$ cat config.mk
export PLATFORM = asap7
export DESIGN_NAME = vend_controller
export DESIGN_NICKNAME = d
export VERILOG_FILES = /design/src/rtl/vend_pkg.sv /design/src/rtl/vend_payout.sv /design/src/rtl/vend_controller.sv
export SDC_FILE = /design/constraint.sdc
export NUM_CORES = 1
export LEC_CHECK = 0
export ABC_CLOCK_PERIOD_IN_PS = 712
export BUFFER_PORTS_ARGS = -buffer_cell BUFx2_ASAP7_75t_R
export CAP_MARGIN = 20
export CORE_MARGIN = 1.2
export CORE_UTILIZATION = 55
export CORNER = TC
export DETAILED_ROUTE_END_ITERATION = 7
export GPL_ROUTABILITY_DRIVEN = 0
export GPL_TIMING_DRIVEN = 0
export PLACE_DENSITY = 0.85
export SLEW_MARGIN = 20
export SYNTH_ARGS = -nofsm -noshare
export SYNTH_HDL_FRONTEND = slang
export SYNTH_SLANG_ARGS = --single-unit
$ cat constraint.sdc
# times in ps, capacitances in fF
create_clock -name clk -period 712 [get_ports clk]
set_clock_uncertainty 5 [all_clocks]
set_input_delay 71.2 -clock clk [delete_from_list [all_inputs] [get_ports clk]]
set_output_delay 71.2 -clock clk [all_outputs]
set_load 0.5 [all_outputs]
$ cat src/rtl/vend_pkg.sv
// vend_pkg: shared constants, types and helper functions for the vending
// machine transaction sequencer.
//   - slot count, credit limit and arithmetic width
//   - coin codes with their cent values
//   - top-level state enum and display mode codes
package vend_pkg;

  localparam int NUM_SLOTS  = 9;
  localparam int MAX_CREDIT = 500;
  localparam int VAL_W      = 10;
  localparam int SLOT_W     = 4;

  localparam logic [SLOT_W-1:0] LAST_SLOT = 4'd8;

  localparam logic [2:0] COIN_5   = 3'd0;
  localparam logic [2:0] COIN_10  = 3'd1;
  localparam logic [2:0] COIN_25  = 3'd2;
  localparam logic [2:0] COIN_50  = 3'd3;
  localparam logic [2:0] COIN_100 = 3'd4;
  localparam logic [2:0] COIN_500 = 3'd5;

  localparam logic [1:0] MODE_CREDIT = 2'd0;
  localparam logic [1:0] MODE_PRICE  = 2'd1;
  localparam logic [1:0] MODE_CHANGE = 2'd2;

  typedef enum logic [2:0] {
    IDLE     = 3'd0,
    CREDIT   = 3'd1,
    DISPENSE = 3'd2,
    PAYOUT   = 3'd3,
    RETURN   = 3'd4
  } state_e;

  // Cent value of a coin code; the two unused codes are worth nothing.
  function automatic logic [VAL_W-1:0] coin_value(input logic [2:0] code);
    logic [VAL_W-1:0] v;
    case (code)
      COIN_5:   v = 10'd5;
      COIN_10:  v = 10'd10;
      COIN_25:  v = 10'd25;
      COIN_50:  v = 10'd50;
      COIN_100: v = 10'd100;
      COIN_500: v = 10'd500;
      default:  v = 10'd0;
    endcase
    return v;
  endfunction

  function automatic logic coin_is_valid(input logic [2:0] code);
    return (code <= COIN_500);
  endfunction

  // Largest change coin not exceeding the amount. The machine only pays
  // change in 100/25/10/5; below 5 the caller stops before asking.
  function automatic logic [2:0] change_coin(input logic [VAL_W-1:0] amt);
    logic [2:0] c;
    if (amt >= 10'd100) begin
      c = COIN_100;
    end else if (amt >= 10'd25) begin
      c = COIN_25;
    end else if (amt >= 10'd10) begin
      c = COIN_10;
    end else begin
      c = COIN_5;
    end
    return c;
  endfunction

endpackage

$ cat src/rtl/vend_payout.sv
// vend_payout: greedy change payer. A start pulse loads the amount; the block
// then ejects one coin at a time through the eject req/ack handshake and
// pulses done once less than 5c remains (the sub-5c remainder is dropped).
//   start_i/amount_i : load request and amount in cents
//   eject_ack_i      : ejector released the current coin
//   eject_req_o/eject_coin_o : coin request, stable until acknowledged
//   remaining_o      : change still owed, active_o : payout in progress
//   done_o           : one-cycle completion pulse
module vend_payout
  import vend_pkg::*;
(
  input  logic             clk,
  input  logic             reset,
  input  logic             start_i,
  input  logic [VAL_W-1:0] amount_i,
  input  logic             eject_ack_i,
  output logic             eject_req_o,
  output logic [2:0]       eject_coin_o,
  output logic [VAL_W-1:0] remaining_o,
  output logic             active_o,
  output logic             done_o
);

  typedef enum logic [1:0] {
    P_IDLE = 2'd0,
    P_PICK = 2'd1,
    P_WAIT = 2'd2
  } pay_state_e;

  pay_state_e       state_q;
  logic [VAL_W-1:0] amt_q;
  logic             req_q;
  logic [2:0]       coin_q;
  logic             done_q;

  // Pick/wait loop; the pick cycle after every ack keeps the request low
  // for one cycle between consecutive coins.
  always_ff @(posedge clk) begin
    if (reset) begin
      state_q <= P_IDLE;
      amt_q   <= 10'd0;
      req_q   <= 1'b0;
      coin_q  <= 3'd0;
      done_q  <= 1'b0;
    end else begin
      done_q <= 1'b0;
      case (state_q)
        P_IDLE: begin
          if (start_i) begin
            amt_q   <= amount_i;
            state_q <= P_PICK;
          end
        end
        P_PICK: begin
          if (amt_q < 10'd5) begin
            amt_q   <= 10'd0;
            done_q  <= 1'b1;
            state_q <= P_IDLE;
          end else begin
            coin_q  <= change_coin(amt_q);
            req_q   <= 1'b1;
            state_q <= P_WAIT;
          end
        end
        P_WAIT: begin
          if (eject_ack_i) begin
            req_q   <= 1'b0;
            amt_q   <= amt_q - coin_value(coin_q);
            state_q <= P_PICK;
          end
        end
        default: begin
          req_q   <= 1'b0;
          state_q <= P_IDLE;
        end
      endcase
    end
  end

  assign eject_req_o  = req_q;
  assign eject_coin_o = coin_q;
  assign remaining_o  = amt_q;
  assign active_o     = (state_q != P_IDLE);
  assign done_o       = done_q;

endmodule

$ cat src/rtl/vend_controller.sv
// vend_controller: vending machine transaction sequencer.
//   coin_valid/coin_code, sel_valid/sel_slot, cancel : one-cycle user strobes
//   cfg_we/cfg_slot/cfg_price/cfg_stock : price and stock table write (IDLE only)
//   dispense_req/dispense_slot/dispense_ack : dispenser handshake
//   eject_req/eject_coin/eject_ack : coin ejector handshake (change or rejected coin)
//   credit, disp_value, disp_mode : credit and display formatter feed
//   grn_led/red_led : per-slot affordable / unavailable indicators
//   busy : high while dispensing, paying out or returning a coin
module vend_controller
  import vend_pkg::*;
(
  input  logic                 clk,
  input  logic                 reset,
  input  logic                 coin_valid,
  input  logic [2:0]           coin_code,
  input  logic                 sel_valid,
  input  logic [3:0]           sel_slot,
  input  logic                 cancel,
  input  logic                 cfg_we,
  input  logic [3:0]           cfg_slot,
  input  logic [8:0]           cfg_price,
  input  logic [3:0]           cfg_stock,
  output logic                 dispense_req,
  output logic [3:0]           dispense_slot,
  input  logic                 dispense_ack,
  output logic                 eject_req,
  output logic [2:0]           eject_coin,
  input  logic                 eject_ack,
  output logic [VAL_W-1:0]     credit,
  output logic [VAL_W-1:0]     disp_value,
  output logic [1:0]           disp_mode,
  output logic [NUM_SLOTS-1:0] grn_led,
  output logic [NUM_SLOTS-1:0] red_led,
  output logic                 busy
);

  state_e               state_q;
  logic [VAL_W-1:0]     credit_q;
  logic [VAL_W-1:0]     change_q;
  logic [8:0]           price_q [NUM_SLOTS];
  logic [3:0]           stock_q [NUM_SLOTS];
  logic                 disp_req_q;
  logic [3:0]           disp_slot_q;
  logic                 ret_req_q;
  logic [2:0]           ret_coin_q;
  logic [VAL_W-1:0]     disp_value_q;
  logic [1:0]           disp_mode_q;
  logic [NUM_SLOTS-1:0] grn_q;
  logic [NUM_SLOTS-1:0] red_q;
  logic                 busy_q;
  logic                 pay_start_q;

  logic [VAL_W-1:0]     sel_price_s;
  logic [3:0]           sel_stock_s;
  logic                 sel_ok_s;
  logic [VAL_W-1:0]     coin_val_s;
  logic [VAL_W:0]       sum_s;

  logic                 pay_req_s;
  logic [2:0]           pay_coin_s;
  logic [VAL_W-1:0]     pay_remaining_s;
  logic                 pay_active_s;
  logic                 pay_done_s;

  // Table lookup for the selected slot; out-of-range slots read as disabled.
  always_comb begin
    sel_price_s = 10'd0;
    sel_stock_s = 4'd0;
    if (sel_slot <= LAST_SLOT) begin
      sel_price_s = {1'b0, price_q[sel_slot]};
      sel_stock_s = stock_q[sel_slot];
    end else begin
      sel_price_s = 10'd0;
      sel_stock_s = 4'd0;
    end
    sel_ok_s   = (sel_price_s != 10'd0) && (sel_stock_s != 4'd0) &&
                 (credit_q >= sel_price_s);
    coin_val_s = coin_value(coin_code);
    // One extra bit so the limit check cannot wrap.
    sum_s      = {1'b0, credit_q} + {1'b0, coin_val_s};
  end

  vend_payout u_payout (
    .clk          (clk),
    .reset        (reset),
    .start_i      (pay_start_q),
    .amount_i     (change_q),
    .eject_ack_i  (eject_ack),
    .eject_req_o  (pay_req_s),
    .eject_coin_o (pay_coin_s),
    .remaining_o  (pay_remaining_s),
    .active_o     (pay_active_s),
    .done_o       (pay_done_s)
  );

  // Transaction FSM with table, LED and display registers.
  always_ff @(posedge clk) begin
    if (reset) begin
      state_q      <= IDLE;
      credit_q     <= 10'd0;
      change_q     <= 10'd0;
      disp_req_q   <= 1'b0;
      disp_slot_q  <= 4'd0;
      ret_req_q    <= 1'b0;
      ret_coin_q   <= 3'd0;
      disp_value_q <= 10'd0;
      disp_mode_q  <= MODE_CREDIT;
      busy_q       <= 1'b0;
      pay_start_q  <= 1'b0;
      grn_q        <= {NUM_SLOTS{1'b0}};
      red_q        <= {NUM_SLOTS{1'b1}};
      for (int i = 0; i < NUM_SLOTS; i++) begin
        price_q[i] <= 9'd0;
        stock_q[i] <= 4'd0;
      end
    end else begin
      pay_start_q <= 1'b0;
      for (int i = 0; i < NUM_SLOTS; i++) begin
        grn_q[i] <= (credit_q >= {1'b0, price_q[i]}) && (price_q[i] != 9'd0) &&
                    (stock_q[i] != 4'd0) && (credit_q != 10'd0);
        red_q[i] <= (price_q[i] == 9'd0) || (stock_q[i] == 4'd0);
      end

      case (state_q)
        IDLE: begin
          if (cancel) begin
            // nothing to refund
          end else if (sel_valid) begin
            disp_value_q <= sel_price_s;
            disp_mode_q  <= MODE_PRICE;
          end else if (coin_valid) begin
            // Any coin fits when credit is zero, so no limit check here.
            if (coin_is_valid(coin_code)) begin
              credit_q     <= coin_val_s;
              disp_value_q <= coin_val_s;
              disp_mode_q  <= MODE_CREDIT;
              state_q      <= CREDIT;
            end
          end else if (cfg_we && (cfg_slot <= LAST_SLOT)) begin
            price_q[cfg_slot] <= cfg_price;
            stock_q[cfg_slot] <= cfg_stock;
          end
        end

        CREDIT: begin
          if (cancel) begin
            change_q     <= credit_q;
            credit_q     <= 10'd0;
            disp_value_q <= credit_q;
            disp_mode_q  <= MODE_CHANGE;
            if (credit_q != 10'd0) begin
              pay_start_q <= 1'b1;
              busy_q      <= 1'b1;
              state_q     <= PAYOUT;
            end else begin
              state_q <= IDLE;
            end
          end else if (sel_valid) begin
            if (sel_ok_s) begin
              change_q             <= credit_q - sel_price_s;
              credit_q             <= 10'd0;
              stock_q[sel_slot]    <= sel_stock_s - 4'd1;
              disp_req_q           <= 1'b1;
              disp_slot_q          <= sel_slot;
              disp_value_q         <= credit_q - sel_price_s;
              disp_mode_q          <= MODE_CHANGE;
              busy_q               <= 1'b1;
              state_q              <= DISPENSE;
            end else begin
              disp_value_q <= sel_price_s;
              disp_mode_q  <= MODE_PRICE;
            end
          end else if (coin_valid && coin_is_valid(coin_code)) begin
            if (sum_s <= (VAL_W+1)'(MAX_CREDIT)) begin
              credit_q     <= sum_s[VAL_W-1:0];
              disp_value_q <= sum_s[VAL_W-1:0];
              disp_mode_q  <= MODE_CREDIT;
            end else begin
              ret_req_q  <= 1'b1;
              ret_coin_q <= coin_code;
              busy_q     <= 1'b1;
              state_q    <= RETURN;
            end
          end
        end

        DISPENSE: begin
          if (dispense_ack && disp_req_q) begin
            disp_req_q <= 1'b0;
            if (change_q != 10'd0) begin
              pay_start_q <= 1'b1;
              state_q     <= PAYOUT;
            end else begin
              disp_value_q <= 10'd0;
              disp_mode_q  <= MODE_CREDIT;
              busy_q       <= 1'b0;
              state_q      <= IDLE;
            end
          end
        end

        PAYOUT: begin
          if (pay_done_s) begin
            change_q     <= 10'd0;
            disp_value_q <= 10'd0;
            disp_mode_q  <= MODE_CREDIT;
            busy_q       <= 1'b0;
            state_q      <= IDLE;
          end else if (pay_active_s) begin
            // Track the payer so the display counts the change down.
            change_q     <= pay_remaining_s;
            disp_value_q <= pay_remaining_s;
          end
        end

        RETURN: begin
          if (eject_ack && ret_req_q) begin
            ret_req_q    <= 1'b0;
            disp_value_q <= credit_q;
            disp_mode_q  <= MODE_CREDIT;
            busy_q       <= 1'b0;
            state_q      <= CREDIT;
          end
        end

        default: begin
          disp_req_q <= 1'b0;
          ret_req_q  <= 1'b0;
          busy_q     <= 1'b0;
          state_q    <= IDLE;
        end
      endcase
    end
  end

  // The payer and the rejected-coin return never run at the same time.
  assign eject_req     = pay_req_s | ret_req_q;
  assign eject_coin    = ret_req_q ? ret_coin_q : pay_coin_s;
  assign dispense_req  = disp_req_q;
  assign dispense_slot = disp_slot_q;
  assign credit        = credit_q;
  assign disp_value    = disp_value_q;
  assign disp_mode     = disp_mode_q;
  assign grn_led       = grn_q;
  assign red_led       = red_q;
  assign busy          = busy_q;

endmodule

* After elaboration in Yosys (flattened, before gate mapping)
Memory sizes are Yosys's and may differ from the RTL's. Cells that the tools add are included.
Word-level totals: memories 2, register bits after elaboration 81, output and inout bits 50, bits in writable memories 117, word-level logic and storage cells 331
Cells by class: reduce and logical (&&, ||, !) cells 111, add/subtract/negate cells 4, bitwise gates (word level) 10, multiplexer cells 124, magnitude comparators 18, equal/unequal tests 44
Memory list:
- price_q | depth 9, bits a word 9, read ports 10, clocked after memory_dff 0, wr ports 9, RTL line vend_controller.sv:40 | logic [8:0] price_q [NUM_SLOTS];
- stock_q | depth 9, bits a word 4, read ports 10, clocked after memory_dff 0, wr ports 9, RTL line vend_controller.sv:41 | logic [3:0] stock_q [NUM_SLOTS];
Operator list (count):
- $mux 10 | 28
- $pmux 9 s6 | 2
- $ge 10x9->1 | 9
- $logic_not 9->1 | 9
- $reduce_bool 9->1 | 9
- $pmux 10 s5 | 1
- $mux 3 | 15
- $mux 1 | 41
- $pmux 10 s2 | 2
- $reduce_bool 4->1 | 10
- $logic_not 4->1 | 9
- $mux 2 | 18
- $logic_and 1x1->1 | 33
- $ne 2x2->1 const B | 16
- $pmux 10 s3 | 1
- $reduce_and 10->1 | 3
- $reduce_bool 10->1 | 3
- $mux 4 | 6
- $sub 10x10->10 | 2
- $eq 3x2->1 const B | 6
- $mux 9 | 2
- $ne 4x4->1 const B | 4
- $eq 3x3->1 const B | 5
- $ne 3x3->1 const B | 5
- 40 further kinds | 72

* Logic depth before layout (Yosys ltp)
Gate-level depths: netlist (run 1).
depth after elaboration 13, gate-level depth with buffers 19, mapped depth without buffers 17

* By module
Synthesis (run 1) repeated with hierarchy kept, for this count alone.
Unflattened totals: cells, all modules 1798, area, all modules 207.328 µm²
Modules (own cells, without submodules):
- vend_controller | area each 183.125 µm², seq. area each 52.780 µm², cells an instance 1589, instances 1
- vend_payout | area each 24.203 µm², seq. area each 4.957 µm², cells an instance 209, instances 1

* Least setup slack after synthesis (run 1)
OpenSTA, ideal clock, no wires.
path type input to register, start point in sel_slot[2], end point reg disp_value_q[7], in the netlist disp_value[7], data arrival time 650.0 ps, setup slack 37.0 ps, required time 687.0 ps, cell stages on the path 19, buffers on the path 3, path through BUFx3 NOR2x1 BUFx2 OA211x2 AO21x1 OA21x2 OR2x2 AND2x2 FAx1 INVx1 OA221x2 OA33x2 OR3x2 AO21x1 AOI221x1 BUFx6f AND4x1 OA31x2 OA31x2
On the way: longest elaborated chain between the ends 9, elaborated cells between the ends (all ways) 17, those cells by class add/sub: 1; order compare: 2; mux: 8; reduce/logical: 4; memory: 2
RTL lines:
- start: declaration | RTL line vend_controller.sv:17 | input logic [3:0] sel_slot,
- parallel branches: the longest is 8 deep, another holds $ge 10x10->1
- $pmux 10 s5 (*) | RTL line vend_controller.sv:124 | case (state_q)
- end signal: assignment | RTL line vend_controller.sv:129 | disp_value_q <= sel_price_s;
- end signal: assignment | RTL line vend_controller.sv:149 | disp_value_q <= credit_q;
- end signal: assignment | RTL line vend_controller.sv:165 | disp_value_q <= credit_q - sel_price_s;
- end: declaration | RTL line vend_controller.sv:46 | logic [VAL_W-1:0] disp_value_q;
Every way passes the cells marked *. The select of a mux whose other input is x is not followed. A chain may end at the register's enable or synchronous reset.

==> results, run 1 <==
- The run finished with clean final reports.
- The final count of pins violating max slew is 0.
- The via count normalized by instance count is 8.659.
- The sequential area share after synthesis is 0.2816.
- In this run the tightest slew margin relative to its limit is 0.6062.
- Dividing the detail-routed wire length by the instance count gives 2.791 µm.
- In the final routing, the length of wire on M2 measures between 1500 and 2000 µm.
- The core footprint is about 360 µm².
- The largest fanout on the critical path is 10.
- The min-delay analysis places its worst path in the category primary input to flop.
- The hold path startpoint is cfg_price[5].
- The count of antenna-violating nets left after detailed routing is 0.
- The clock slew seen by the registers of the worst setup and hold paths is 21 ps.
- The count of endpoints failing hold in the final timing report was 0.
- The number of clock buffers added by TritonCTS is 17.
- The die covers 471.2 µm².
- The critical path contains buffers and inverters numbering 4 combined.
- Entering global routing, the biggest net connects 19 pins.
- The overall die height is 21.71 µm.
- By instance count, the cell type seen most on the critical path is AO21x1_ASAP7_75t_R.
- The class of the most critical setup path is primary input to flop.
- By area the synthesized netlist is led by DFFHQNx1_ASAP7_75t_R, AO21x1_ASAP7_75t_R, OR3x1_ASAP7_75t_R, INVx1_ASAP7_75t_R, MAJx2_ASAP7_75t_R.
- The reg-to-reg setup timing slack is 35 ps.
- After detailed routing, no signal wire sits above M7.
- The routed length on M4 is 1001 µm.
- The layout has 1858 filler cells.
- The kind of end point of the critical path is a flop.
- By count the netlist is led by INVx1_ASAP7_75t_R, AO21x1_ASAP7_75t_R, DFFHQNx1_ASAP7_75t_R.
- The worst slack on hold paths is ~13 ps.
- Counting flops with an async set or reset pin after synthesis yields a share of 0.
- The highest cell delay on the worst timing path is 61 ps.
- STA classifies the critical path startpoint as a primary input.
- In this design, the largest share of critical-path delay is due to compound AO/OA/AOI/OAI gates.
- Setup repair after global routing left no endpoint under its margin.
- Power spread over the standard cell area amounts to 5871 nW/µm².
- The most area-hungry cell type in the Yosys netlist is DFFHQNx1_ASAP7_75t_R.
- The largest buffer count on any clock path is 2.
- When the netlist entered floorplanning its net count stood at 1815.
- After layout, the minimum clock period comes to 697.2 ps.
- A synthesized cell averages 0.1154 µm².
- The number of cells traversed by the worst register-to-register path is 16.
- The slew at the pin closest to its max-slew limit is about 130 ps.
- The multi-input combinational cell area is 126.1 µm².
- The number of synthesized register bits is around 200.
- The H-tree depth is 4.
- The starting utilization of the core area is 0.5642.
- Counting every instance in the synthesized netlist gives 1777.
- Gates resized during post-CTS repair numbered 0.
- In this run, post-CTS hold repair placed 0 buffers.
- After detailed routing, the total wire length is 5635 µm.
- In the global route stage, overall resource usage came out at 0.1383.
- The tool flagged a number of max-cap violations equal to 0.
- The routed layout has 17480 vias.
- In this run the critical register-to-register path is launched from price_q[1][0]$_SDFFCE_PN0P_.
- For this run, the number of standard cells in the final layout without fillers is 2019.
- The number of placed instances with taps included is 1987.
- During synthesis, Yosys emitted a total of 5 warnings.
- The residual DRC count is 0.
- The number of global-route vias before repair was 15030.
- The placed wire-length estimate is 4243 µm.
- The routed length on M3 is 2597 µm.
- The final layout contains 1904 nets.
- The number of cell rows is 70.
- The capture endpoint of the worst hold path is price_q[8][5]$_SDFFCE_PN0P_.
- Power comes to between 1 and 1.5 mW.
- The horizontal die dimension is 21.71 µm.
- Yosys instantiated no cell more often than INVx1_ASAP7_75t_R.
- The critical path goes through BUFx2, BUFx4f, BUFx2, NAND2x1, OA211x2, AO21x1, OA21x2, OR2x2, AND2x2, FAx1, INVx1, OA221x2, OA33x2, OR3x2, AO21x1, AOI221x1, AND4x1, AO21x1, AO21x2.
- The critical register-to-register path endpoint is stock_q[0][1]$_SDFFCE_PN0P_.
- VDD sags by at most 2.796 mV.
- The final setup violation count is 0.
- The static power due to leakage is 226.3 nW.
- The final critical-path share of the clock period is 0.9792.
- The first-pass iteration count of the detailed router is 4.
- The count of unique library cells instantiated by Yosys is between 40 and 50.
- The number of clock sinks seen by CTS is around 200.
- The flip-flop and latch area is about 58 µm².
- The root buffer cell chosen for the clock tree is BUFx4_ASAP7_75t_R.
- Of the post-synthesis cell area, the dominant cell type holds 0.2816.
- 82 I/O pins were placed.
- The ratio of cells with drive above 1 in the final layout is 0.3342.
- The core occupancy in the finished layout is 0.6078.
- The slowest cell on the critical path is AOI221x1_ASAP7_75t_R.
- For this block, the initial DRC count from the detailed router was 524.
- The number of diodes added for antenna fixing is 0.
- The cell area that synthesis handed to floorplanning was just over 200 µm².
- Clock latency on the worst-skew pair, taken at its later pin, is 93 ps.
- The TritonCTS clock tree is built.
- The worst hold path was traced through 2 stages.
- The number of setup buffers added after CTS is 0.
- The first global-routing pass estimated roughly 8300 µm of wire.
- Data on the critical path is required at its endpoint by 779 ps.
- The maximum frequency from static timing analysis is 1.434 GHz.
- The total grt overflow is 0.
- The most frequently used flop master after synthesis is DFFHQNx1_ASAP7_75t_R.
- During placement, the flow inserted port buffers numbering 70.
- Relative to the synthesized area, the layout overhead comes to 7.717%.
- Data arrives at the worst endpoint at 764 ps.
[per-stage QoR]
stage / worst slack [ps] / instance area [µm²] / TNS (ps)
floorplan: 37.00 / 205.0 / 0
global placement: -48.18 / 214.2 / -2498
detailed placement: -55.03 / 214.2 / -2823
CTS: 35.00 / 220.8 / 0
global route: 20.38 / 220.8 / 0
finish: 14.81 / 220.8 / 0
[cell usage in the layout, fill, tap and decap left out, types with 12 or more instances in the layout]
master / n
OA21x2_ASAP7_75t_R: 64
OAI21x1_ASAP7_75t_R: 20
BUFx10_ASAP7_75t_R: 16
DFFHQNx1_ASAP7_75t_R: 198
NOR2x1_ASAP7_75t_R: 46
INVx1_ASAP7_75t_R: 257
AND3x1_ASAP7_75t_R: 54
AO21x1_ASAP7_75t_R: 226
BUFx2_ASAP7_75t_R: 186
AOI21x1_ASAP7_75t_R: 32
OA211x2_ASAP7_75t_R: 72
AOI211x1_ASAP7_75t_R: 19
AND4x1_ASAP7_75t_R: 77
OA31x2_ASAP7_75t_R: 12
AO21x2_ASAP7_75t_R: 14
AND2x2_ASAP7_75t_R: 66
OR2x2_ASAP7_75t_R: 29
OR3x1_ASAP7_75t_R: 139
NAND2x1_ASAP7_75t_R: 85
OR4x1_ASAP7_75t_R: 21
XNOR2x2_ASAP7_75t_R: 34
MAJx2_ASAP7_75t_R: 72
[logic make-up after synthesis]
| group | after synthesis | share of synthesized area |
|---|---|---|
| AOI/OAI and AO/OA | 528 | 0.2860 |
| xor gates and xnor gates | 38 | 0.02973 |
| adders and majority gates | 78 | 0.05206 |
| buffers and inverters | 388 | 0.1032 |
| DFF | 198 | 0.2816 |
| and+or+nand+nor | 547 | 0.2474 |
[flip-flops by register name (all words and copies together) (netlist names)]
register               cells
stock_q                   36
dispense_slot              4
disp_mode                  2
u_payout.state_q           2
u_payout.done_o            1
dispense_req               1
state_q                    3
ret_coin_q                 3
price_q                   81
pay_start_q                1
disp_value                10
u_payout.eject_coin_o      3
red_led                    9
credit                    10
u_payout.remaining_o      10
ret_req_q                  1
u_payout.eject_req_o       1
grn_led                    9
change_q                  10
busy                       1
[final cells by class]
type	instances	area share
multi-input cells	1191	0.5711
flip-flops and latches	198	0.2615
inverters	261	0.05209
plain buffers	127	0.04371
repair buffers	70	0.02311
clock buffers	23	0.02238
well taps	140	0.01849
clock inverters	9	0.007659
[worst max-delay path by stage]
stage,startpoint,endpoint,cells after the start
5_1_grt,sel_slot[0],stock_q[0][1]$_SDFFCE_PN0P_,19
3_5_place_dp,sel_slot[0],stock_q[0][1]$_SDFFCE_PN0P_,19
4_1_cts,sel_slot[0],stock_q[0][1]$_SDFFCE_PN0P_,19
2_1_floorplan,sel_slot[2],disp_value[7]$_SDFFE_PP0P_,19
6_report,sel_slot[0],stock_q[0][1]$_SDFFCE_PN0P_,19
3_3_place_gp,sel_slot[0],disp_value[7]$_SDFFE_PP0P_,20
[metal layers]
| metal | up-vias | track usage |
|---|---|---|
| M1 | 6376 | - |
| M2 | 9170 | 0.3195 |
| M3 | 1710 | 0.2703 |
| M4 | 211 | 0.04892 |
| M5 | 13 | 0.03506 |
| M6 | 2 | 0 |
| M7 | - | 0 |
[power breakdown]
part	total, mW	internal, mW	switching [mW]
registers	0.396	0.374	0.0222
logic	0.609	0.270	0.339
clock network	0.292	0.155	0.137
total	1.30	0.799	0.498
Power figures use the tool's default switching activity.
==> run 2: changes to the inputs <==
- CELL_PAD_IN_SITES_DETAIL_PLACEMENT: not set -> 1
- CELL_PAD_IN_SITES_GLOBAL_PLACEMENT: not set -> 1
- CORE_UTILIZATION: 55 -> 48
- PLACE_DENSITY: 0.85 -> 0.92
==> run 2 against run 1 <==
Worst hold slack got worse by 0.69 ps; critical path depth increased by 1; non-clock buffer count unchanged; global-route usage decreased by 0.14 points; clock power decreased by 5%; wire length increased by 10%; sequential power about the same; critical path type unchanged; largest cell class unchanged; largest power group unchanged; highest routed layer is now M5.
==> results, run 2 (same netlist as run 1, synthesis figures left out) <==
- The number of flip-flops under the largest register name is 81 (unchanged).
- The overall die height was 23.07 µm (+6.3%).
- The launching element type of the critical path is a primary input.
- The first-pass iteration count of the detailed router is 5 (+1).
- The worst min-delay path class is primary input to flop.
- The kind of end point of the critical path is a flop.
- The number of input and output port buffers inserted is 70 (unchanged).
- TritonCTS built the clock tree.
- The worst slack on hold paths is 12.80 ps (-0.6921 ps).
- Walking the worst path, the cells encountered are BUFx2, BUFx4f, BUFx2, NAND2x1, OA211x2, AO21x1, OA21x2, OR2x2, AND2x2, FAx1, INVx1, OA221x2, OA33x2, OR3x2, AO21x1, AOI221x1, OAI21x1, BUFx3, OR4x1, OA211x2.
- The highest cell delay on the worst timing path is 62 ps (about the same).
- The placed wire-length estimate is 4745 µm (+12%).
- The cell chosen for the clock root is BUFx4_ASAP7_75t_R.
- The sequential share of power is 0.307 (+0.002).
- The core footprint is 416.6 µm² (+15%).
- The number of placed instances with taps included is 1997 (+0.50%).
- The total grt overflow is 0 (unchanged).
- The clock slew seen by the registers of the worst setup and hold paths is 19 ps (-2 ps).
- The post-place setup slack was -60.88 ps (-5.850 ps).
- The power consumption came to 1.289 mW (-0.57%).
- The final instance area is 221.1 µm² (+0.13%).
- The via count normalized by instance count is 8.620 (-0.45%).
- The die area is 532.0 µm² (+13%).
- The final critical-path share of the clock period is 0.9680 (-0.01118).
- The final total negative setup slack is 0 ps (unchanged).
- The starting DRC count in detailed routing is 485 (-7.4%).
- The residual DRC count came to 0 (unchanged).
- Setup repair after global routing left no endpoint under its margin.
- The H-tree depth is 4 (unchanged).
- The worst path required time came to 787 ps (+8 ps).
- The peak supply drop is 2.353 mV (-16%).
- The final setup violation count is 0 (unchanged).
- The maximum number of pins on one net before global-route repair was 20 (+1).
- The count of endpoints failing hold in the final timing report is 0 (unchanged).
- The number of cells upsized or downsized after cts was 0 (unchanged).
- The number of hold buffers added after CTS was 0 (unchanged).
- The static power due to leakage is 225.6 nW (-0.32%).
- The number of fill cells in the layout is 3060 (+65%).
- The clock network fraction of design power is 0.215 (-0.010).
- The number of cell rows was 75 (+7.1%).
- The share of total power consumed by net switching is 0.3957 (+0.01188).
- The wire length of the first global-routing pass is 9109 µm (+9.8%).
- The most frequent standard cell in the layout excluding fill and tap cells is INVx1_ASAP7_75t_R.
- The starting utilization of the core area came to 0.4921 (-0.07217).
- The core occupancy in the finished layout came to 0.5307 (-0.07708).
- The total length of routed wires came to 6214 µm (+10%).
- The worst slew slack as a fraction of its limit was 0.6119 (+0.005780).
- The total cell area at the placement stage came to 214.5 µm² (+0.14%).
- The maximum frequency from static timing analysis was 1.451 GHz (+1.2%).
- The number of top-level pins is 82 (unchanged).
- The count of antenna-violating nets left after detailed routing was 0 (unchanged).
- The largest buffer count on any clock path came to 2 (unchanged).
- The total global routing track utilization is 0.1370 (-0.001366).
- The number of global-route vias before repair came to 15850 (+5.5%).
- The final standard cell count with taps included and fillers excluded is 2029 (+0.50%).
- The class of the most critical setup path is primary input to flop.
- The cell type group with the largest total delay on the critical path is compound AO/OA/AOI/OAI gates.
- The final routed wire length divided by cell count came to 3.063 µm (+9.7%).
- The ratio of cells with drive above 1 in the final layout is 0.3342 (unchanged).
- The number of buffers inserted to repair setup after CTS is 0 (unchanged).
- The horizontal die dimension came to 23.07 µm (+6.3%).
- The run finished with clean final reports.
- The largest registers in the layout are price_q (81), stock_q (36).
- The register ranked first by flip-flop count is price_q.
- The area growth from synthesis to final layout is 7.852%.
- The total via count after detailed routing is 17490 (+0.040%).
- The signal arrival time at the worst endpoint came to 764 ps (about the same).
- The buffering stage count on the worst path with inverters included is 5 (+1).
- The ratio of total power to cell area came to 5830 nW/µm² (-0.69%).
- The minimum setup slack in the final design came to 22.77 ps (+7.957 ps).
- The number of clock sinks seen by CTS came to 198 (unchanged).
- The max-cap check violation count is 0 (unchanged).
- The top cell types in the final layout, fill and taps aside, are INVx1_ASAP7_75t_R, AO21x1_ASAP7_75t_R, DFFHQNx1_ASAP7_75t_R, BUFx2_ASAP7_75t_R, OR3x1_ASAP7_75t_R.
- The net count reported at finish was 1904 (unchanged).
- The combinational share of power is 0.478 (+0.008).
- The total clock buffers created by CTS came to 17 (unchanged).
- The clock insertion delay at the later pin of the skew report was 97 ps (+3 ps).
- The design internal power came to 0.7788 mW (-2.5%).
- The switching power is 0.5101 mW (+2.5%).
- The final count of pins violating max slew is 0 (unchanged).
- The time the worst path needs with I/O delays and setup is 689.2 ps (-7.957 ps).
- The slew at the pin closest to its max-slew limit is 124.2 ps (-1.850 ps).
- The slowest stage of the critical path is the AOI221x1_ASAP7_75t_R cell.
- The largest fanout on the critical path was 10 (unchanged).
- The number of diodes added for antenna fixing came to 0 (unchanged).
==> run 2: path summary, 6_finish.rpt <==
kind / from / cells past startpoint / endpoint / slack [ps]
max: sel_slot[0] / 20 / credit[7]$_SDFFE_PP0P_ / 23
min: dispense_ack / 3 / pay_start_q$_SDFF_PP0_ / 13
max reg2reg: price_q[1][0]$_SDFFCE_PN0P_ / 17 / credit[7]$_SDFFE_PP0P_ / 41
min reg2reg: disp_mode[0]$_SDFFE_PP0P_ / 1 / disp_mode[0]$_SDFFE_PP0P_ / 54
==> run 2: layer usage <==
layer	vias to the layer above	GRT usage	wire, µm
M2	9634	0.3165	2134
M1	6375	-	-
M4	149	0.03754	880
M7	-	0	0
M6	0	0	0
M3	1331	0.2841	3056
M5	0	0.02456	142
==> run 2: power groups by stage <==
stage / Combinational, mW / Clock (mW) / Sequential (mW)
floorplan: 0.494 / 0 / 0.403
global placement: 0.597 / 0 / 0.409
detailed placement: 0.604 / 0 / 0.409
CTS: 0.606 / 0.278 / 0.396
global route: 0.633 / 0.287 / 0.396
finish: 0.616 / 0.277 / 0.395
==> run 2: layout make-up <==
cell class                      count  area, µm²  area share
Timing Repair Buffer               70      5.103     0.02308
Multi-Input combinational cell   1191      126.1      0.5704
Sequential cell                   198      57.74      0.2611
Clock inverter                     11      2.377     0.01075
Inverter                          261      11.50     0.05203
Buffer                            127      9.652     0.04365
Clock buffer                       21      4.243     0.01919
Tap cell                          150      4.374     0.01978
==> run 2: tightest hold or removal path, delay by kind of cell <==
| kind | cells | cell delay [ps] |
|---|---|---|
| AOI/OAI and AO/OA | 1 | 20 |
| buffers and inverters | 1 | 17 |
| and+or+nand+nor | 1 | 18 |
==> run 3: changes to the inputs <==
- CTS_BUF_LIST: not set -> BUFx16f_ASAP7_75t_R
==> run 3 against run 2 <==
Count of clock-buffer cells in the layout shrank 3; worst setup slack worse by 15 ps; maximum frequency decreased by 2.2%; critical path depth is the same; power increased by 5.6%; largest cell class unchanged.
==> results, run 3 (same netlist as run 1, synthesis figures left out) <==
- The worst hold path belongs to the class primary input to flop.
- The net count reported at finish is 1905 (+0.053%).
- The core occupancy in the finished layout is 0.5352 (+0.004444).
- The count of endpoints failing hold in the final timing report is 0 (unchanged).
- The number of cell rows is 75 (unchanged).
- The residual DRC count is 0 (unchanged).
- The overall die height is 23.07 µm (unchanged).
- The number of flip-flops under the largest register name is 81 (unchanged).
- The worst path required time came to 753 ps (-34 ps).
- The signal arrival time at the worst endpoint was 745 ps (-19 ps).
- The total clock buffers created by CTS came to 17 (unchanged).
- The power consumption came to 1.361 mW (+5.6%).
- The worst setup path is launched from a primary input.
- The highest cell delay on the worst timing path is 56 ps (-6 ps).
- The slowest stage of the critical path belongs to the cell OR4x2_ASAP7_75t_R.
- The sum of routed wire segments on M2 is 2154 µm (+0.94%).
- The routed length on M3 was 3103 µm (+1.5%).
- Among cell families on the critical path, the largest total delay comes from compound AO/OA/AOI/OAI gates.
- The routed length on M4 was 876 µm (-0.45%).
- The largest registers in the layout are price_q (81), stock_q (36).
- The wire length of the first global-routing pass came to 9165 µm (+0.61%).
- The buffering stage count on the worst path with inverters included came to 5 (unchanged).
- The post-place setup slack came to -60.88 ps (unchanged).
- Setup repair after global routing left no endpoint under its margin.
- The starting DRC count in detailed routing was 491 (+1.2%).
- The number of input and output port buffers inserted came to 70 (unchanged).
- In the layout the commonest cells are INVx1_ASAP7_75t_R, AO21x1_ASAP7_75t_R, DFFHQNx1_ASAP7_75t_R, BUFx2_ASAP7_75t_R, OR3x1_ASAP7_75t_R.
- The kind of end point of the critical path is a flop.
- The starting utilization of the core area came to 0.4921 (unchanged).
- The final standard cell count with taps included and fillers excluded is 2030 (+0.049%).
- The H-tree depth is 4 (unchanged).
- The ratio of total power to cell area is 6104 nW/µm² (+4.7%).
- The register ranked first by flip-flop count is price_q.
- By startpoint and endpoint, the worst setup path is classified as primary input to flop.
- The via count normalized by instance count is 8.734 (+1.3%).
- The flow ran to the end, and the final reports show no timing, DRC or antenna violations.
- The core footprint is 416.6 µm² (unchanged).
- The slew at the pin closest to its max-slew limit was 127.1 ps (+2.957 ps).
- The max-cap check violation count is 0 (unchanged).
- The peak supply drop is 2.944 mV (+25%).
- The minimum setup slack in the final design is 7.468 ps (-15.30 ps).
- The number of top-level pins is 82 (unchanged).
- The horizontal die dimension is 23.07 µm (unchanged).
- The number of global-route vias before repair is 15930 (+0.52%).
- The area growth from synthesis to final layout is 8.755%.
- The maximum number of pins on one net before global-route repair is 20 (unchanged).
- The cell chosen for the clock root is BUFx16f_ASAP7_75t_R.
- TritonCTS built the clock tree.
- The clock insertion delay at the later pin of the skew report is 65 ps (-32 ps).
- The total global routing track utilization is 0.1382 (+0.001256).
- The largest fanout on the critical path is 10 (unchanged).
- The total grt overflow is 0 (unchanged).
- The static power due to leakage is 228.9 nW (+1.5%).
- The total via count after detailed routing is 17730 (+1.4%).
- The most frequent standard cell in the layout excluding fill and tap cells is INVx1_ASAP7_75t_R.
- The die area is 532.0 µm² (unchanged).
- The placed wire-length estimate is 4745 µm (unchanged).
- The final setup violation count is 0 (unchanged).
- The count of antenna-violating nets left after detailed routing is 0 (unchanged).
- The total length of routed wires was 6276 µm (+1.0%).
- The number of placed instances with taps included is 1997 (unchanged).
- The signal on the critical path passes through BUFx2, BUFx4f, BUFx2, NAND2x1, OA211x2, AO21x1, OA21x2, OR2x2, AND2x2, FAx1, INVx1, OA221x2, OA33x2, OR3x2, AO21x1, AO221x2, BUFx6f, OR4x2, NAND2x2, AO21x2.
- The final routed wire length divided by cell count came to 3.092 µm (+0.95%).
- The largest buffer count on any clock path is 2 (unchanged).
- The maximum frequency from static timing analysis is 1.419 GHz (-2.2%).
- The number of clock sinks seen by CTS came to 198 (unchanged).
- The ratio of cells with drive above 1 in the final layout is 0.3346 (+0.0003541).
- The time the worst path needs with I/O delays and setup is 704.5 ps (+15.30 ps).
- The clock slew seen by the registers of the worst setup and hold paths is 16 ps (-4 ps).
- The number of diodes added for antenna fixing was 0 (unchanged).
- The final count of pins violating max slew came to 0 (unchanged).
- The first-pass iteration count of the detailed router came to 4 (-1).
- The worst slew slack as a fraction of its limit is 0.6027 (-0.009240).
- The final critical-path share of the clock period is 0.9895 (+0.02149).
run 3: path summary, 6_finish.rpt:
check,start,to,slack (ps),cells after the start
max,sel_slot[0],stock_q[1][0]$_SDFFCE_PN0P_,7,20
min,dispense_ack,pay_start_q$_SDFF_PP0_,43,3
max reg2reg,price_q[1][0]$_SDFFCE_PN0P_,stock_q[1][0]$_SDFFCE_PN0P_,54,17
min reg2reg,disp_mode[0]$_SDFFE_PP0P_,disp_mode[0]$_SDFFE_PP0P_,54,1
run 3: area by class of cell:
type	instances	area, µm²
Fill cell	3043	193.7
Inverter	261	11.50
Clock buffer	18	5.774
Sequential cell	198	57.74
Multi-Input combinational cell	1191	126.1
Tap cell	150	4.374
Clock inverter	14	2.552
Timing Repair Buffer	71	5.249
Buffer	127	9.652
run 3: tightest hold or removal path, delay by kind of cell:
kind            cells  cell delay (ps)
buf+inv             1               17
compound gates      1               19
simple gates        1               18
run 3: per-layer routing:
layer | global-route usage | share of wire
M7 | 0 | 0
M6 | 0 | 0
M5 | 0.02606 | 0.023
M4 | 0.03877 | 0.14
M3 | 0.2886 | 0.49
M2 | 0.3152 | 0.34
run 3: timing repair:
action	in CTS	in global routing
gates resized for setup	0	0
hold buffers	0	0
setup buffers	0	1
setup endpoints to repair	0	53
run 3: stage by stage:
stage | cell area [µm²] | hold WS, ps | setup TNS (ps)
final | 223.0 | 42.80 | 0
after global routing | 223.0 | 41.86 | 0
after CTS | 222.8 | 39.49 | 0
after detailed placement | 214.5 | 53.40 | -3459
after global placement | 214.5 | 53.99 | -3181
after floorplan | 205.0 | 51.68 | 0
run 3: where the power goes:
part	switching, mW	total, mW	internal (mW)
Clock	0.155	0.341	0.186
Sequential	0.0227	0.399	0.376
Combinational	0.349	0.620	0.271
Total	0.527	1.36	0.834
